## src/rtl/toy_uart_tx.sv

```systemverilog
// Memory-mapped 8N1 UART transmitter: a TX FIFO feeds a start/data/stop serializer.
// Registers: TXDATA push, STATUS (full/empty/busy/overflow/count), BAUD_DIV.
module toy_uart_tx #(
  parameter int unsigned FIFO_DEPTH   = 8,
  parameter logic [15:0] BAUD_DIV_RST = 16'd867
) (
  input  logic        clk,
  input  logic        rst_n,
  input  logic        en,
  input  logic [9:0]  addr,
  output logic [31:0] rd_data,
  input  logic [31:0] wr_data,
  input  logic [3:0]  wr_byte_en,
  input  logic        wr_en,
  output logic        txd,
  output logic        tx_idle
);

  localparam int unsigned AW = $clog2(FIFO_DEPTH);
  localparam int unsigned CW = AW + 1;

  localparam logic [1:0] REG_TXDATA = 2'd0;
  localparam logic [1:0] REG_STATUS = 2'd1;
  localparam logic [1:0] REG_BAUD   = 2'd2;

  typedef enum logic [1:0] {
    S_IDLE  = 2'd0,
    S_START = 2'd1,
    S_DATA  = 2'd2,
    S_STOP  = 2'd3
  } state_t;

  // FIFO storage and bookkeeping
  logic [7:0]    r_mem [FIFO_DEPTH];
  logic [AW-1:0] r_wr_ptr;
  logic [AW-1:0] r_rd_ptr;
  logic [CW-1:0] r_count;
  logic          r_ovf;
  logic [15:0]   r_baud;
  logic [31:0]   r_rd_data;
  logic          r_tx_idle;

  // Serializer
  state_t        r_state;
  logic [15:0]   r_baud_cnt;
  logic [15:0]   r_frame_div;
  logic [7:0]    r_shift;
  logic [2:0]    r_bit_idx;
  logic          r_txd;

  logic [1:0]    w_sel;
  logic          w_wr;
  logic          w_rd;
  logic          w_push_req;
  logic          w_full;
  logic          w_empty;
  logic          w_push;
  logic          w_pop;
  logic          w_baud_done;
  logic          w_idle_nxt;
  logic [CW-1:0] w_count_nxt;
  logic [7:0]    w_head;
  logic [3:0]    w_cnt_sat;
  logic [31:0]   w_status;
  logic [31:0]   w_rd_val;
  logic          w_unused;

  assign w_sel       = addr[3:2];
  assign w_wr        = en & wr_en;
  assign w_rd        = en & ~wr_en;
  assign w_push_req  = w_wr && (w_sel == REG_TXDATA) && wr_byte_en[0];
  assign w_full      = (r_count == CW'(FIFO_DEPTH));
  assign w_empty     = (r_count == '0);
  assign w_push      = w_push_req & ~w_full;
  assign w_baud_done = (r_baud_cnt == r_frame_div);
  assign w_head      = r_mem[r_rd_ptr];

  // Pop on IDLE with data, or at the end of STOP for a gapless next frame
  assign w_pop = ~w_empty &&
                 ((r_state == S_IDLE) || ((r_state == S_STOP) && w_baud_done));

  assign w_idle_nxt = w_empty &&
                      ((r_state == S_IDLE) || ((r_state == S_STOP) && w_baud_done));

  assign w_unused = ^{addr[9:4], addr[1:0], wr_data[31:16], wr_byte_en[3:2]};

  always_comb begin
    w_count_nxt = r_count;
    case ({w_push, w_pop})
      2'b10:   w_count_nxt = r_count + CW'(1);
      2'b01:   w_count_nxt = r_count - CW'(1);
      default: w_count_nxt = r_count;
    endcase
  end

  always_comb begin
    w_cnt_sat = 4'(r_count);
    if (32'(r_count) > 32'd15) begin
      w_cnt_sat = 4'd15;
    end
  end

  assign w_status = {24'd0, w_cnt_sat, r_ovf, (r_state != S_IDLE), w_empty, w_full};

  always_comb begin
    w_rd_val = 32'd0;
    case (w_sel)
      REG_STATUS: w_rd_val = w_status;
      REG_BAUD:   w_rd_val = {16'd0, r_baud};
      default:    w_rd_val = 32'd0;
    endcase
  end

  // FIFO data array needs no reset; validity is tracked by the pointers
  always_ff @(posedge clk) begin
    if (w_push) begin
      r_mem[r_wr_ptr] <= wr_data[7:0];
    end
  end

  // Bus-side registers, FIFO pointers and status
  always_ff @(posedge clk or negedge rst_n) begin
    if (!rst_n) begin
      r_wr_ptr  <= '0;
      r_rd_ptr  <= '0;
      r_count   <= '0;
      r_ovf     <= 1'b0;
      r_baud    <= BAUD_DIV_RST;
      r_rd_data <= 32'd0;
      r_tx_idle <= 1'b1;
    end else begin
      if (w_push) begin
        r_wr_ptr <= r_wr_ptr + AW'(1);
      end
      if (w_pop) begin
        r_rd_ptr <= r_rd_ptr + AW'(1);
      end
      r_count   <= w_count_nxt;
      r_tx_idle <= w_idle_nxt && (w_count_nxt == '0);
      if (w_push_req && w_full) begin
        r_ovf <= 1'b1;
      end else if (w_wr && (w_sel == REG_STATUS) && wr_byte_en[0] && wr_data[3]) begin
        r_ovf <= 1'b0;
      end
      if (w_wr && (w_sel == REG_BAUD)) begin
        if (wr_byte_en[0]) r_baud[7:0]  <= wr_data[7:0];
        if (wr_byte_en[1]) r_baud[15:8] <= wr_data[15:8];
      end
      if (w_rd) begin
        r_rd_data <= w_rd_val;
      end
    end
  end

  // TX frame FSM; the divider is latched per frame so BAUD_DIV writes apply next frame
  always_ff @(posedge clk or negedge rst_n) begin
    if (!rst_n) begin
      r_state     <= S_IDLE;
      r_txd       <= 1'b1;
      r_baud_cnt  <= 16'd0;
      r_frame_div <= 16'd0;
      r_shift     <= 8'd0;
      r_bit_idx   <= 3'd0;
    end else begin
      case (r_state)
        S_IDLE: begin
          if (w_pop) begin
            r_shift     <= w_head;
            r_frame_div <= r_baud;
            r_baud_cnt  <= 16'd0;
            r_txd       <= 1'b0;
            r_state     <= S_START;
          end
        end
        S_START: begin
          if (w_baud_done) begin
            r_baud_cnt <= 16'd0;
            r_bit_idx  <= 3'd0;
            r_txd      <= r_shift[0];
            r_state    <= S_DATA;
          end else begin
            r_baud_cnt <= r_baud_cnt + 16'd1;
          end
        end
        S_DATA: begin
          if (w_baud_done) begin
            r_baud_cnt <= 16'd0;
            if (r_bit_idx == 3'd7) begin
              r_txd   <= 1'b1;
              r_state <= S_STOP;
            end else begin
              r_shift   <= r_shift >> 1;
              r_txd     <= r_shift[1];
              r_bit_idx <= r_bit_idx + 3'd1;
            end
          end else begin
            r_baud_cnt <= r_baud_cnt + 16'd1;
          end
        end
        S_STOP: begin
          if (w_baud_done) begin
            r_baud_cnt <= 16'd0;
            if (w_pop) begin
              r_shift     <= w_head;
              r_frame_div <= r_baud;
              r_txd       <= 1'b0;
              r_state     <= S_START;
            end else begin
              r_txd   <= 1'b1;
              r_state <= S_IDLE;
            end
          end else begin
            r_baud_cnt <= r_baud_cnt + 16'd1;
          end
        end
        default: begin
          r_txd   <= 1'b1;
          r_state <= S_IDLE;
        end
      endcase
    end
  end

  assign txd     = r_txd;
  assign tx_idle = r_tx_idle;
  assign rd_data = r_rd_data;

endmodule

```

## config.mk

```make
export PLATFORM = ihp-sg13g2
export DESIGN_NAME = toy_uart_tx
export DESIGN_NICKNAME = d
export VERILOG_FILES = /design/src/rtl/toy_uart_tx.sv
export SDC_FILE = /design/constraint.sdc
export NUM_CORES = 1
export LEC_CHECK = 0
export BUFFER_PORTS_ARGS = -buffer_cell sg13g2_buf_4
export CORE_MARGIN = 20
export CORE_UTILIZATION = 52
export DETAILED_ROUTE_END_ITERATION = 16
export PLACE_DENSITY = 0.74
export SLEW_MARGIN = 15
export SYNTH_ARGS = -nofsm -noshare
export SYNTH_HDL_FRONTEND = slang
export SYNTH_SLANG_ARGS = --single-unit
```

## constraint.sdc

```tcl
create_clock -name clk -period 4.06 [get_ports clk]
set_input_delay 0.812 -clock clk [delete_from_list [all_inputs] [get_ports clk]]
set_output_delay 0.812 -clock clk [all_outputs]
set_load 0.05 [all_outputs]
```

## ihp-sg13g2_excerpts/config.mk

```make
# Some lines of ihp-sg13g2/config.mk
# The design's config.mk overrides what is set with ?=.
export DONT_USE_CELLS += \
sg13g2_lgcp_1 \
sg13g2_sighold \
sg13g2_slgcp_1 \
sg13g2_dfrbp_2
export IO_PLACER_V ?= Metal2
export IO_PLACER_H ?= Metal3
export CORE_MARGIN ?= 17.5
export PLACE_DENSITY ?= 0.65
export MIN_ROUTING_LAYER    ?= Metal2
export MAX_ROUTING_LAYER    ?= Metal5
```

## ihp-sg13g2_excerpts/tech.lef

```lef
# Some lines of ihp-sg13g2/lef/sg13g2_tech.lef
LAYER Metal2
  TYPE ROUTING ;
  DIRECTION VERTICAL ;
  PITCH 0.48 ;
  WIDTH 0.20 ;
END Metal2
LAYER Metal3
  TYPE ROUTING ;
  DIRECTION HORIZONTAL ;
  PITCH 0.42 ;
  WIDTH 0.20 ;
END Metal3
LAYER Metal4
  TYPE ROUTING ;
  DIRECTION VERTICAL ;
  PITCH 0.48 ;
  WIDTH 0.20 ;
END Metal4
LAYER Metal5
  TYPE ROUTING ;
  DIRECTION HORIZONTAL ;
  PITCH 0.42 ;
  WIDTH 0.20 ;
END Metal5
# Some lines of ihp-sg13g2/lef/sg13g2_stdcell.lef
SITE CoreSite
  CLASS CORE ;
  SIZE 0.48 BY 3.78 ;
END CoreSite
```

## ihp-sg13g2_excerpts/setRC.tcl

```tcl
# Some lines of ihp-sg13g2/setRC.tcl
# Resistance in kohm and capacitance in pF, per um of wire. Final timing uses extracted values instead.
set_layer_rc -layer Metal2 -resistance 2.53519E-03 -capacitance 1.69121E-04
set_layer_rc -layer Metal3 -resistance 1.54329E-03 -capacitance 1.82832E-04
set_layer_rc -layer Metal4 -resistance 6.31424E-04 -capacitance 1.66454E-04
set_layer_rc -layer Metal5 -resistance 6.84051E-04 -capacitance 8.57431E-05
set_wire_rc -signal -resistance 2.07259E-03 -capacitance 1.73072E-04
set_wire_rc -clock -resistance 2.48603E-03 -capacitance 1.44812E-04
```

## ihp-sg13g2_excerpts/cells.lib

```liberty
/* An excerpt, not the whole library; the values are those that the flow read. Cells: for some kinds
   of gate, the type with the most total area after synthesis of the first run. Some cells of the
   worst setup path after synthesis of the first run are included. Delay tables are given for some
   arcs of that path. Further tables are examples, with their first few index points only.
   Everything else is left out. */
/* ihp-sg13g2/lib/sg13g2_stdcell_typ_1p20V_25C.lib */
library (sg13g2_stdcell_typ_1p20V_25C) {
  delay_model : table_lookup;
  capacitive_load_unit (1,pf);
  leakage_power_unit : "1pW";
  time_unit : "1ns";
  voltage_unit : "1V";
  input_threshold_pct_fall : 50;
  input_threshold_pct_rise : 50;
  nom_temperature : 25;
  nom_voltage : 1.2;
  output_threshold_pct_fall : 50;
  output_threshold_pct_rise : 50;
  slew_lower_threshold_pct_fall : 20;
  slew_lower_threshold_pct_rise : 20;
  slew_upper_threshold_pct_fall : 80;
  slew_upper_threshold_pct_rise : 80;
  operating_conditions (sg13g2_stdcell_typ_1p20V_25C) {
    process : 1;
    temperature : 25;
    voltage : 1.2;
  }
  power_lut_template (POWER_7x7ds1) {
    variable_1 : input_transition_time;
    variable_2 : total_output_net_capacitance;
  }
  lu_table_template (TIMING_DELAY_7x7ds1) {
    variable_1 : input_net_transition;
    variable_2 : total_output_net_capacitance;
  }
  power_lut_template (passive_POWER_7x1ds1) {
    variable_1 : input_transition_time;
  }
  cell (sg13g2_buf_1) {
    area : 7.2576;
    pin (X) {
      direction : "output";
      function : "A";
      timing () {
        related_pin : "A";
        timing_sense : positive_unate;
        timing_type : combinational;
        cell_fall (TIMING_DELAY_7x7ds1) {
          index_1 ("0.0186, 0.0966, 0.174, 0.3294, 0.6408, 1.263, 2.5074");
          index_2 ("0.001, 0.0234, 0.039, 0.0648, 0.108, 0.18, 0.3");
          values ( \
            "0.0526983, 0.107891, 0.142774, 0.200168, 0.296146, 0.455843, 0.722237", \
            "0.0854813, 0.142136, 0.177085, 0.234525, 0.330515, 0.491617, 0.756459", \
            "0.105421, 0.163464, 0.198522, 0.256115, 0.352066, 0.511884, 0.778005", \
            "0.132725, 0.194589, 0.229552, 0.287209, 0.383192, 0.54323, 0.809102", \
            "0.16867, 0.237272, 0.27227, 0.32979, 0.425438, 0.585066, 0.851331", \
            "0.212305, 0.292907, 0.329177, 0.387075, 0.482603, 0.641712, 0.908017", \
            "0.262584, 0.362418, 0.402889, 0.463657, 0.559591, 0.719389, 0.985341" \
          );
        }
      }
    }
    pin (A) {
      direction : "input";
      capacitance : 0.00226339;
    }
  }
  cell (sg13g2_dfrbpq_1) {
    area : 48.9888;
    cell_leakage_power : 510.516;
    pin (Q) {
      direction : "output";
      function : "IQ";
    }
    pin (CLK) {
      direction : "input";
      capacitance : 0.00276968;
      internal_power () {
        rise_power (passive_POWER_7x1ds1) {
          index_1 ("0.0186, 0.0966");
          values ( \
            "0.0110468, 0.0106605" \
          );
        }
      }
    }
    pin (D) {
      direction : "input";
      capacitance : 0.00141962;
    }
    pin (RESET_B) {
      direction : "input";
      capacitance : 0.00508666;
    }
    ff (IQ,IQN) {
      clear : "RESET_B'";
      clocked_on : "CLK";
      next_state : "D";
    }
  }
  cell (sg13g2_mux2_1) {
    area : 18.144;
    cell_leakage_power : 246.339;
    pin (X) {
      direction : "output";
      function : "(!S*A0)+(S*A1)";
      internal_power () {
        related_pin : "S";
        rise_power (POWER_7x7ds1) {
          index_1 ("0.0186, 0.0966, 0.174");
          index_2 ("0.001, 0.0234, 0.039");
          values ( \
            "0.00907677, 0.00945737, 0.00948487", \
            "0.00898543, 0.00934673, 0.00940513", \
            "0.00895423, 0.00924473, 0.00930633" \
          );
        }
      }
    }
    pin (A0) {
      direction : "input";
      capacitance : 0.00278055;
    }
    pin (A1) {
      direction : "input";
      capacitance : 0.00288461;
    }
    pin (S) {
      direction : "input";
      capacitance : 0.00505031;
    }
  }
  cell (sg13g2_nand3_1) {
    area : 9.072;
    pin (Y) {
      direction : "output";
      function : "!(A*B*C)";
      timing () {
        related_pin : "C";
        timing_sense : negative_unate;
        timing_type : combinational;
        cell_fall (TIMING_DELAY_7x7ds1) {
          index_1 ("0.0186, 0.0966, 0.174, 0.3294, 0.6408, 1.263, 2.5074");
          index_2 ("0.001, 0.0234, 0.039, 0.0648, 0.108, 0.18, 0.3");
          values ( \
            "0.0571511, 0.192513, 0.285443, 0.439264, 0.696317, 1.12471, 1.839", \
            "0.0828929, 0.223763, 0.317191, 0.471129, 0.728545, 1.15743, 1.87152", \
            "0.099889, 0.250183, 0.344842, 0.499122, 0.756678, 1.18554, 1.8998", \
            "0.123249, 0.295429, 0.395541, 0.55316, 0.811579, 1.24064, 1.95658", \
            "0.153729, 0.37037, 0.482429, 0.65214, 0.919915, 1.35218, 2.06685", \
            "0.191117, 0.4857, 0.621321, 0.817591, 1.11162, 1.56554, 2.29138", \
            "0.248953, 0.650458, 0.832689, 1.07665, 1.42319, 1.93123, 2.70611" \
          );
        }
      }
    }
    pin (A) {
      direction : "input";
      capacitance : 0.00287977;
    }
    pin (B) {
      direction : "input";
      capacitance : 0.00300949;
    }
    pin (C) {
      direction : "input";
      capacitance : 0.00297917;
    }
  }
  cell (sg13g2_nor2_1) {
    area : 7.2576;
    pin (Y) {
      direction : "output";
      function : "!(A+B)";
      timing () {
        related_pin : "B";
        timing_sense : negative_unate;
        timing_type : combinational;
        cell_rise (TIMING_DELAY_7x7ds1) {
          index_1 ("0.0186, 0.0966, 0.174, 0.3294, 0.6408, 1.263, 2.5074");
          index_2 ("0.001, 0.0234, 0.039, 0.0648, 0.108, 0.18, 0.3");
          values ( \
            "0.0354437, 0.167884, 0.257977, 0.406183, 0.654438, 1.06774, 1.75696", \
            "0.0583183, 0.203188, 0.293381, 0.442158, 0.690831, 1.10461, 1.79402", \
            "0.0706742, 0.236449, 0.327929, 0.476635, 0.725244, 1.14, 1.82824", \
            "0.0875366, 0.294866, 0.395804, 0.54924, 0.798443, 1.21217, 1.90141", \
            "0.110238, 0.382659, 0.507416, 0.682432, 0.944948, 1.36212, 2.05097", \
            "0.139966, 0.503209, 0.664244, 0.885028, 1.19355, 1.64636, 2.34522", \
            "0.178398, 0.659607, 0.878351, 1.16965, 1.5666, 2.11326, 2.89652" \
          );
        }
      }
    }
    pin (A) {
      direction : "input";
      capacitance : 0.00304068;
    }
    pin (B) {
      direction : "input";
      capacitance : 0.00291906;
    }
  }
  cell (sg13g2_xnor2_1) {
    area : 14.5152;
    cell_leakage_power : 194.767;
    pin (Y) {
      direction : "output";
      function : "!(A^B)";
    }
    pin (A) {
      direction : "input";
      capacitance : 0.00562179;
    }
    pin (B) {
      direction : "input";
      capacitance : 0.00508831;
    }
  }
}
```

== Word-level counts from Yosys, hierarchy flattened ==
Memory sizes are Yosys's and may differ from the RTL's.
Cells that the tools add are included.

* Output and inout bits: 34
* Memories kept: 1
* Flip-flop bits (word level): 106
* Input bits: 50
* Memory bits (writable): 64
* Logic and storage cells: 107

* Bitwise gates (word level): 6
* Add/sub/neg operators: 6
* Reduce and logical (&&, ||, !) cells: 29
* Multiplexer cells: 35
* Eq/ne operators: 16

{| class="wikitable"
|+ Memories
! name !! depth !! bits a word !! rd ports !! clocked after Yosys merged registers in !! wr ports !! line !! text
|-
| r_mem || 8 || 8 || 1 || 0 || 1 || 34 || <nowiki>logic [7:0] r_mem [FIFO_DEPTH];</nowiki>
|}

{| class="wikitable"
|+ Operators with widths
! operator !! count
|-
| 16-bit one-hot mux with 2 select lines || 3
|-
| 16-bit 2-to-1 mux || 4
|-
| 8-bit 2-to-1 mux || 4
|-
| 8-bit one-hot mux with 3 select lines || 1
|-
| 16-bit by 1-bit adder with 16-bit output (second input constant) || 1
|-
| 16-bit equality test || 1
|-
| 2-bit inequality test (second input constant) || 6
|-
| 4-bit AND reduction || 3
|-
| 1-bit logical AND || 11
|-
| 1-bit 2-to-1 mux || 11
|-
| 2-bit 2-to-1 mux || 5
|-
| 3-bit by 1-bit adder with 3-bit output (second input constant) || 3
|-
| 3-bit 2-to-1 mux || 3
|-
| 2-bit equality test (second input constant) || 4
|-
| 4-bit logical NOT || 2
|-
| 2-bit one-hot mux with 4 select lines || 1
|-
| 4-bit one-hot mux with 2 select lines || 1
|-
| 2-bit nonzero test || 4
|-
| 2-bit by 1-bit equality test with 1-bit output (second input constant) || 3
|-
| 3-bit one-hot mux with 2 select lines || 1
|-
| 2-bit AND reduction || 3
|-
| 5-bit AND reduction || 1
|-
| 4-bit by 1-bit adder with 4-bit output (second input constant) || 1
|-
| 4-bit equality test (second input constant) || 1
|-
| 9 further kinds || 14
|}

== Logic depth before layout (Yosys ltp) ==
Gate-level depths: netlist of the first run.

* Depth in word-level cells: 8
* Gate-level depth with buffers: 10
* Depth with buffers taken out: 6

== Least setup slack after synthesis of the first run ==
Ideal clock, no wire load.

* Kind: input to register
* From: in wr_byte_en[0]
* To: mem r_mem[3][3]
* Cell stages on the path: 8
* Path slack: 2.250 ns
* Path buffers: 3
* Library setup time: 0.122 ns
* Arrival time: 1.688 ns
* Cells stage by stage: nand3_1 > buf_1 > nor4_2 > buf_4 > nand3_1 > nor2_1 > buf_4 > mux2_1

* Word-level cells in the longest chain between the ends: 4

{| class="wikitable"
|+ RTL lines
! item !! line !! text
|-
| start, declared || 13 || <nowiki>input logic [3:0] wr_byte_en,</nowiki>
|-
| 1-bit logical AND || 71 || <nowiki>assign w_push_req = w_wr && (w_sel == REG_TXDATA) && wr_byte_en[0];</nowiki>
|-
| 1-bit AND || 74 || <nowiki>assign w_push = w_push_req & ~w_full;</nowiki>
|-
| 1-bit 2-to-1 mux || 116 || <nowiki>if (w_push) begin</nowiki>
|-
| 1-bit 2-to-1 mux (implied by the code) || 117 || <nowiki>r_mem[r_wr_ptr] <= wr_data[7:0];</nowiki>
|-
| end, declared || 34 ||
|}

Every way passes these cells.

== Final worst setup path of the first run ==
* From: in wr_en
* To: mem r_mem[7][1]

* Word-level cells in the longest chain between the ends: 6

{| class="wikitable"
|+ RTL lines
! item !! line !! text
|-
| start, declared || 14 || <nowiki>input logic wr_en,</nowiki>
|-
| 1-bit AND || 69 || <nowiki>assign w_wr = en & wr_en;</nowiki>
|-
| 1-bit logical AND (2 in series) || 71 ||
|-
| 1-bit AND || 74 ||
|-
| 1-bit 2-to-1 mux || 116 ||
|-
| 1-bit 2-to-1 mux (implied by the code) || 117 ||
|}

Every way passes these cells.

== The excerpt's cells in the synthesized netlist of the first run ==
{| class="wikitable"
|+ Cells by type
! cell !! count !! area of all instances (µm²)
|-
| dfrbpq_1 || 154 || 7544.3
|-
| mux2_1 || 94 || 1705.5
|-
| xnor2_1 || 27 || 391.9
|-
| buf_1 || 43 || 312.1
|-
| nand3_1 || 12 || 108.9
|-
| nor2_1 || 15 || 108.9
|-
| types not in the excerpt (30) || 282 || 3270.8
|-
| total || 627 || 13442.3
|}

== Worst setup path after synthesis of the first run, arc by arc ==
Ideal clock, no wire load.

* Kind: input to register
* Arrival at the input port: 0.8120 ns

{| class="wikitable"
|+ Arc by arc
! cell !! timing arc !! edge in and out !! slew at the input (ns) !! fanout !! load (pF) !! cell delay (ns)
|-
| nand3_1 || C to Y || rise to fall || 0.0000 || 1 || 0.0022 || 0.0584
|-
| buf_1 || A to X || fall to fall || 0.0422 || 6 || 0.0189 || 0.1071
|-
| nor4_2 || D to Y || fall to rise || 0.0670 || 1 || 0.0039 || 0.0947
|-
| buf_4 || A to X || rise to rise || 0.0992 || 10 || 0.0347 || 0.1415
|-
| nand3_1 || C to Y || rise to fall || 0.0536 || 2 || 0.0079 || 0.1112
|-
| nor2_1 || B to Y || fall to rise || 0.0983 || 1 || 0.0039 || 0.0772
|-
| buf_4 || A to X || rise to rise || 0.0654 || 8 || 0.0408 || 0.1287
|-
| mux2_1 || S to X || rise to fall || 0.0582 || 1 || 0.0014 || 0.1568
|}

* Arrival time: 1.6877 ns
* Data required time: 3.9378 ns
* Path slack: 2.2501 ns

==> metrics, run 1 <==
post-synthesis sequential area ratio=56.12%; Syn Inst Count=roughly 630; fmax=between 0.4 and 0.5 GHz; CTS max path bufs=3; hold_ws=0.2861 ns; HP Class=flop to flop; clock slew at reported path FFs=0.03 ns; total CTS buffers=49; first-pass GRT wire length=34,510 um; Post-route DRC=0; Worst Path Class, Setup=input port to flop; starting DRC count in detailed routing=226; DP Worst Slack=1.391 ns; Via density=6.180; post_cts resized=0; Worst Skew=~0.012 ns; FILL cells=between 1,000 and 1,500; Overflow after GRT=0; cell taking the most area after synthesis=dfrbpq_1; Well Taps=0; Synth Register Bits=approximately 150; Metal3 global-route usage=11.54%; Metal2 usage=19.31%; Initial Utilization=54.10%; FF+latch area=7544 um^2; pwr dens=roughly 320 nW/um^2; Distinct cells, synth=36; main area contributors after synthesis=dfrbpq_1 56%, mux2_1 13%, mux4_1 4.5%, xnor2_1 2.9%, nand2_1 2.6%; Final Hold Fails=0; global routing's busiest layer=Metal2; largest net degree at the start of global routing=17; Final Power=5.126 mW; Setup TNS=0 ns; CTS root buffer=buf_8; row cnt=41; total track usage=7.506%; antenna diode count=0; hpwl dp=16,330 um; Antenna Nets Post-Route=0; total number of yosys warnings=1; RSZ-0062 raised after global routing=false; Core ar.=roughly 25,000 um^2; final net count=824; worst slew pin tran=0.7898 ns; Clock H-tree levels=5; endpoints failing setup=0; io pins=84; Peak supply drop=approximately 0.0039 V; count of pins over their slew limit=0; crit-path max FO=8; clk sinks=about 150; initial antenna violation count=0; Netlist Area Pre-Place=about 13,000 um^2; per-cell routed wire length=roughly 28 um; DR vias=4,808; top cell type's share of synthesized area=between 50 and 60%; ys flop type=dfrbpq_1; CP Launch Type=input port; pins over their fanout limit=1; Avg Cell Area, Syn=21.44 um^2; slew margin rel.=68.50%; Port Buffer Count=41; Tcrit/Tclk final=54.68%; Die Wd=roughly 200 um; status=complete, but fails checks; share of layout cells above drive strength 1=14.14%; worst path arrival time=2.46 ns; Crit. End Element=flop; max-cap violation count=0; CTS Hold Bufs=0; Final min period=approximately 2.2 ns; Total Wirelength=22,010 um; Multi-input gate area=5062 um^2; TritonCTS clock tree=done; Detailed Routing Iterations Pass 1=4; Worst-Skew Late Latency=between 0.3 and 0.4 ns; failing checks=max-fanout violations; Die Y=200.8 um; Die ar.=40,310 um^2; vias in the first global route=5,115; Post-CTS Setup Inserts=0; Routability Congestion=roughly 0.46; GR Util Metal4=less than 1%; fin util=63.50%; cell leakage power=685.6 nW; Critical Path RT=4.30 ns; Area growth syn-to-layout=17.36%; worst setup margin=1.840 ns
## synthesized netlist by cell type (all sizes together), types with 2 or more instances
master and n:
a21o 2, a21oi 26, a221oi 2, a22oi 15, and2 11, and4 2
buf 71, dfrbpq 154, inv 20, mux2 94, mux4 16, nand2 49
nand2b 10, nand3 12, nand3b 3, nand4 10, nor2 28, nor2b 8
nor3 7, nor4 6, o21ai 32, or2 2, xnor2 27, xor2 16
## layout by cell type (no fill, tap or decap), drive strengths merged, types with 26 or more instances in the layout
| cell | Yosys | routed |
|---|---|---|
| tiehi | 1 | 64 |
| dfrbpq | 154 | 154 |
| nor2 | 28 | 28 |
| xnor2 | 27 | 27 |
| inv | 20 | 26 |
| buf | 71 | 138 |
| nand2 | 49 | 49 |
| o21ai | 32 | 32 |
| a21oi | 26 | 26 |
| mux2 | 94 | 94 |
## registers in the layout, summed over array words and instances, names as in the netlist
register	cells
r_baud	16
r_baud_cnt	16
r_bit_idx	3
r_count	4
r_frame_div	16
r_mem	64
r_ovf	1
r_rd_ptr	3
r_shift	8
r_state	2
r_wr_ptr	3
rd_data	16
tx_idle	1
txd	1
## metal layers
| layer | wire length (um) | share of wire, % |
|---|---|---|
| Metal2 | 12080 | 55 |
| Metal3 | 9310 | 42 |
| Metal4 | 621 | 2.8 |
| Metal5 | 0 | 0 |
## cells by family (layout without fill, tap and decap cells)
group / count (synthesis) / in the layout / synth area share, %
flip-flops: 154 / 154 / 56.12
AND/OR/NAND/NOR: 150 / 150 / 10.18
multiplexers: 110 / 110 / 17.22
buffers and inverters: 91 / 164 / 6.114
AO/OA/AOI/OAI: 77 / 77 / 5.611
XOR/XNOR: 43 / 43 / 4.643
other: 2 / 80 / 0.1080
## layout make-up
cell class,count,area share (%)
clock buffers,49,9.534
clock inverters,6,0.2070
inverters,20,0.6901
multi-input cells,380,32.09
flip-flops and latches,154,47.82
tie cells,80,3.680
repair buffers,89,5.980
## path summary, 6_finish.rpt
kind,from,endpoint,slack [ns],cells past startpoint
max,wr_en,r_mem[7][1],1.84,5
min,r_baud[5],r_baud[5],0.29,2
max reg2reg,r_baud_cnt[7],r_frame_div[10],2.07,8
min reg2reg,r_baud[5],r_baud[5],0.29,2
max in group asynchronous,rst_n,rd_data[4],2.65,4
min in group asynchronous,rst_n,rd_data[0],0.63,1
## through the flow
stage / std cells / cell area, um^2
after global placement: 723 / 14240
after floorplan: 705 / 14010
after detailed placement: 723 / 14240
final: 778 / 15780
after CTS: 778 / 15780
after global routing: 778 / 15780
## critical path, cell delays in order
cell and delay (ns):
buf_4 0.07, nand3_1 0.24, nor4_2 0.33, nand4_1 0.74, mux2_1 0.27
## power breakdown
part,switching [mW],internal [mW]
Combinational,0.329,0.441
Clock,0.506,1.17
Sequential,0.183,2.50
Total,1.02,4.11
Note: power is estimated with default switching activity, not from simulation.
==> inputs of run 2 (changes only) <==
Settings changed: PLACE_DENSITY 0.74 to 0.77.
Clock period 4.06 ns to 1.9 ns, I/O delays scaled along.
==> metrics, run 2 (synthesis gave the netlist of run 1 again) <==
Comb power frac=15.4%; Die ar.=40,310 um^2; post-route cell area=16,020 um^2; Area growth syn-to-layout=19.14%; Worst Path Class, Setup=flop to flop; switching pwr=2.218 mW; DR vias=roughly 5,000; total track usage=7.890%; Core ar.=24,850 um^2; Worst Skew=0.01478 ns; Routability Congestion=about 0.47; CP max-delay cell=dfrbpq_1; share of layout cells above drive strength 1=14.50%; Worst Path Buf+Inv=1; commonest non-fill, non-tap cell in the layout=dfrbpq_1; antenna diode count=0; worst setup margin=0.3030 ns; CTS Hold Bufs=0; Final min period=1.597 ns; per-cell routed wire length=roughly 28 um; Largest Register=r_mem; first-pass GRT wire length=between 30,000 and 40,000 um; Clock H-tree levels=5; Via density=around 6.1; clock network power share=32.7%; Port Buffer Count=41; slew margin rel.=86.94%; Setup TNS=0 ns; CTS root buffer=buf_8; FILL cells=between 1,000 and 1,500; failing checks=max-fanout violations; final non-filler cell total=807; clock slew at reported path FFs=approximately 0.030 ns; max FFs per register=64; Post-CTS Setup Inserts=0; Detailed Routing Iterations Pass 1=4; endpoints failing setup=0; clk sinks=154; Die Wd=roughly 200 um; largest net degree at the start of global routing=17; total CTS buffers=49; cell leakage power=673.1 nW; CP Launch Type=flop; most frequent cells in the layout=154 x dfrbpq_1, 94 x mux2_1, 70 x buf_1; Antenna Nets Post-Route=0; Tcrit/Tclk final=84.05%; Critical Path RT=between 2 and 2.5 ns; io pins=84; placed cell count=748; register share of total power=between 50 and 60%; worst path arrival time=1.84 ns; Overflow after GRT=0; RSZ-0062 raised after global routing=false; Die Y=200.8 um; initial antenna violation count=0; HP Class=input port to flop; pwr dens=687.3 nW/um^2; starting DRC count in detailed routing=287; crit-path max FO=7; Final Hold Fails=0; worst slew pin tran=0.3275 ns; post_cts resized=0; DP Worst Slack=0.1797 ns; Post-route DRC=0; Int Power=8.790 mW; switching share of power=20.15%; Well Taps=0; DP Area=14,450 um^2; CTS max path bufs=3; fmax=0.6262 GHz; Crit path largest cell delay=about 0.26 ns; Crit. End Element=flop; Total Wirelength=22,860 um; max-cap violation count=0; Worst-Skew Late Latency=around 0.38 ns; pins over their fanout limit=1; row cnt=just over 40; status=complete, but fails checks; critical path cell sequence=nor3_2, and2_1, nor4_2, nor2b_2, nand2_1, buf_4, mux2_1; TritonCTS clock tree=done; hold_ws=0.1592 ns; hpwl dp=16,810 um; final net count=853; vias in the first global route=5,269; Crit path max-delay family=simple AND/OR/NAND/NOR gates; Peak supply drop=0.01127 V; count of pins over their slew limit=0; Initial Utilization=54.10%
-- run 2: cell types whose count changed in the layout (fill, tap and decap cells not counted), sizes merged --
| cell | delta |
|---|---|
| buf | +29 |
-- run 2: path summary, 6_finish.rpt --
check / start / to / slack [ns] / cells past startpoint
setup reg to reg: r_count[1] / r_mem[0][5] / 0.30 / 7
hold reg to reg: r_shift[1] / r_shift[1] / 0.28 / 2
hold / removal: wr_data[9] / r_baud[9] / 0.16 / 2
min in group asynchronous: rst_n / rd_data[8] / 0.38 / 2
setup / recovery: r_count[1] / r_mem[0][5] / 0.30 / 7
max in group asynchronous: rst_n / r_state[1] / 1.15 / 3
-- run 2: layer usage --
metal   part of all wire (%)  global-route usage (%)  routed length (um)  vias to the layer above
Metal3                    42                   11.72                9516                       88
Metal1                     -                       -                   -                     2564
Metal5                     0                       0                   0                        -
Metal4                   2.5                  0.2437                 575                        0
Metal2                    56                   20.60               12770                     2274
-- run 2: stage by stage --
stage | power [mW] | utilization (%)
2_1_floorplan | 7.021 | -
3_3_place_gp | 7.365 | 58.15
3_5_place_dp | 7.421 | 58.15
4_1_cts | 11.04 | 64.33
5_1_grt | 11.38 | 64.46
6_report | 11.01 | 64.46
-- run 2: power groups by stage --
stage	logic, mW	registers, mW	clock network (mW)
after floorplan	1.41	5.61	0
after global placement	1.64	5.72	0
after detailed placement	1.67	5.75	0
after CTS	1.70	5.72	3.63
after global routing	1.82	5.78	3.77
final	1.70	5.71	3.60
-- run 2: cell type report --
type / instances / area, um^2 / area share (%)
tie cells: 80 / 580.6 / 3.625
inverters: 20 / 108.9 / 0.6797
repair buffers: 118 / 1183 / 7.386
clock inverters: 6 / 32.66 / 0.2039
flip-flops and latches: 154 / 7544 / 47.11
clock buffers: 49 / 1504 / 9.392
multi-input cells: 380 / 5062 / 31.61
==> inputs of run 3 (changes only) <==
Clock period 1.9 ns to 1.4 ns, I/O delays scaled along.
==> metrics, run 3 (synthesis gave the netlist of run 1 again) <==
Die Wd=200.8 um; R2R Setup Slk=-0.07 ns; Core ar.=24,850 um^2; Detailed Routing Iterations Pass 1=4; pwr dens=906.4 nW/um^2; Tcrit/Tclk final=105.1%; Antenna Nets Post-Route=0; crit-path max FO=6; row cnt=a little over 40; Largest Register=r_mem; Initial Utilization=54.10%; Post-route DRC=0; DR vias=5,079; RR Endpoint=r_shift[7]; share of layout cells above drive strength 1=20.84%; cell leakage power=approximately 650 nW; starting DRC count in detailed routing=between 150 and 200; total track usage=a little under 8%; Crit. End Element=flop; fmax=0.6798 GHz; final net count=between 900 and 1,000; Die Y=200.8 um; hold path start=wr_data[8]; hold endpoint=r_baud[8]; Total Wirelength=23,830 um; CTS max path bufs=3; total CTS buffers=just under 50; hpwl dp=17,850 um; Die ar.=40,310 um^2; antenna diode count=0; Routability Congestion=0.4657; status=complete, but fails checks; DP Worst Slack=-0.07046 ns; initial antenna violation count=0; critical path launch point=r_baud_cnt[1]; Hold Path Cell Cnt=2; Metal4 WL post-DR=492 um; Overflow after GRT=0; vias in the first global route=5,324; Clock H-tree levels=5; RSZ-0062 raised after global routing=true; CTS root buffer=buf_8; io pins=84; pins over their fanout limit=1; clk sinks=approximately 150; first-pass GRT wire length=36,450 um; Worst Path Class, Setup=flop to flop; Worst Skew=around 0.0076 ns; CP Launch Type=flop; post-route cell area=between 15,000 and 20,000 um^2; max-cap violation count=0; TritonCTS clock tree=done; max FFs per register=64; Well Taps=0; Port Buffer Count=41; DP Area=about 15,000 um^2; worst slew pin tran=just under 0.4 ns; HP Class=input port to flop; per-cell routed wire length=27.74 um; slew margin rel.=84.22%; count of pins over their slew limit=0; worst setup margin=-0.07112 ns; worst path arrival time=1.72 ns; endpoints failing setup=30; final non-filler cell total=859; FILL cells=1,092; Via density=5.913; Peak supply drop=0.01290 V; Metal3 wire length=9530 um; Metal2 Wirelength=13,790 um; most frequent cells in the layout=141 x dfrbpq_1, 94 x mux2_1, 89 x buf_1; Final Hold Fails=0; Crit Reg-Reg Startpoint=r_baud_cnt[1]; largest net degree at the start of global routing=17; placed cell count=794; FF-to-FF path depth=8; Worst-Skew Late Latency=0.37 ns; Area growth syn-to-layout=24.39%; failing checks=max-fanout violations, negative setup slack; Final min period=about 1.5 ns; Critical Path RT=1.65 ns; commonest non-fill, non-tap cell in the layout=dfrbpq_1; clock slew at reported path FFs=approximately 0.030 ns
## run 3: layout make-up
type	count	area, um^2	area share (%)
clock buffers	49	1504	8.995
clock inverters	6	32.66	0.1953
inverters	20	108.9	0.6510
multi-input cells	380	5135	30.71
flip-flops and latches	154	7568	45.26
tie cells	80	580.6	3.472
repair buffers	170	1793	10.72
## run 3: repair_timing
item	in CTS	in global routing
setup endpoints to repair	21	70
pin swaps	4	22
hold buffers	0	0
resized for setup	3	36
setup buffers	4	7
endpoints found under the hold margin	0	0
## run 3: how the worst max path moves through the flow
| stage | slack [ns] | end |
|---|---|---|
| finish | -0.07 | r_shift[7] |
| global route | -0.11 | r_shift[6] |
| CTS | -0.001 | r_count[2] |
| detailed placement | -0.07 | r_mem[3][5] |
| global placement | -0.04 | r_mem[3][7] |
| floorplan | 0.07 | r_count[3] |
## run 3: metal layers
layer	part of all wire, %	GRT usage [%]	up-vias
Metal3	40	11.89	93
Metal5	0.059	0	-
Metal4	2.1	0.05540	4
Metal2	58	20.72	2312
Metal1	-	-	2670
## run 3: worst max-delay path: stages (launching register included)
cell and delay (ns):
dfrbpq_2 0.19, xnor2_1 0.10, nand4_1 0.18, nor4_2 0.27, buf_4 0.19, a22oi_1 0.14, buf_1 0.13, nor3_2 0.07
a21o_1 0.08
## run 3: per-stage QoR
step                hold WS (ns)  utilization, %  power, mW   TNS (ns)
floorplan                 0.2616               -      9.528          0
global placement          0.2725           60.08      10.14    -0.3131
detailed placement        0.2765           60.11      10.25    -0.7079
CTS                      0.04382           66.43      15.14  -0.001342
global route             0.04717           67.30      15.66     -3.310
finish                   0.06371           67.30      15.16    -0.9330
## run 3: where the power goes
part / switching, mW / internal [mW] / total (mW)
clock: 1.47 / 3.40 / 4.86
sequential: 0.461 / 7.25 / 7.71
combinational: 1.15 / 1.43 / 2.58
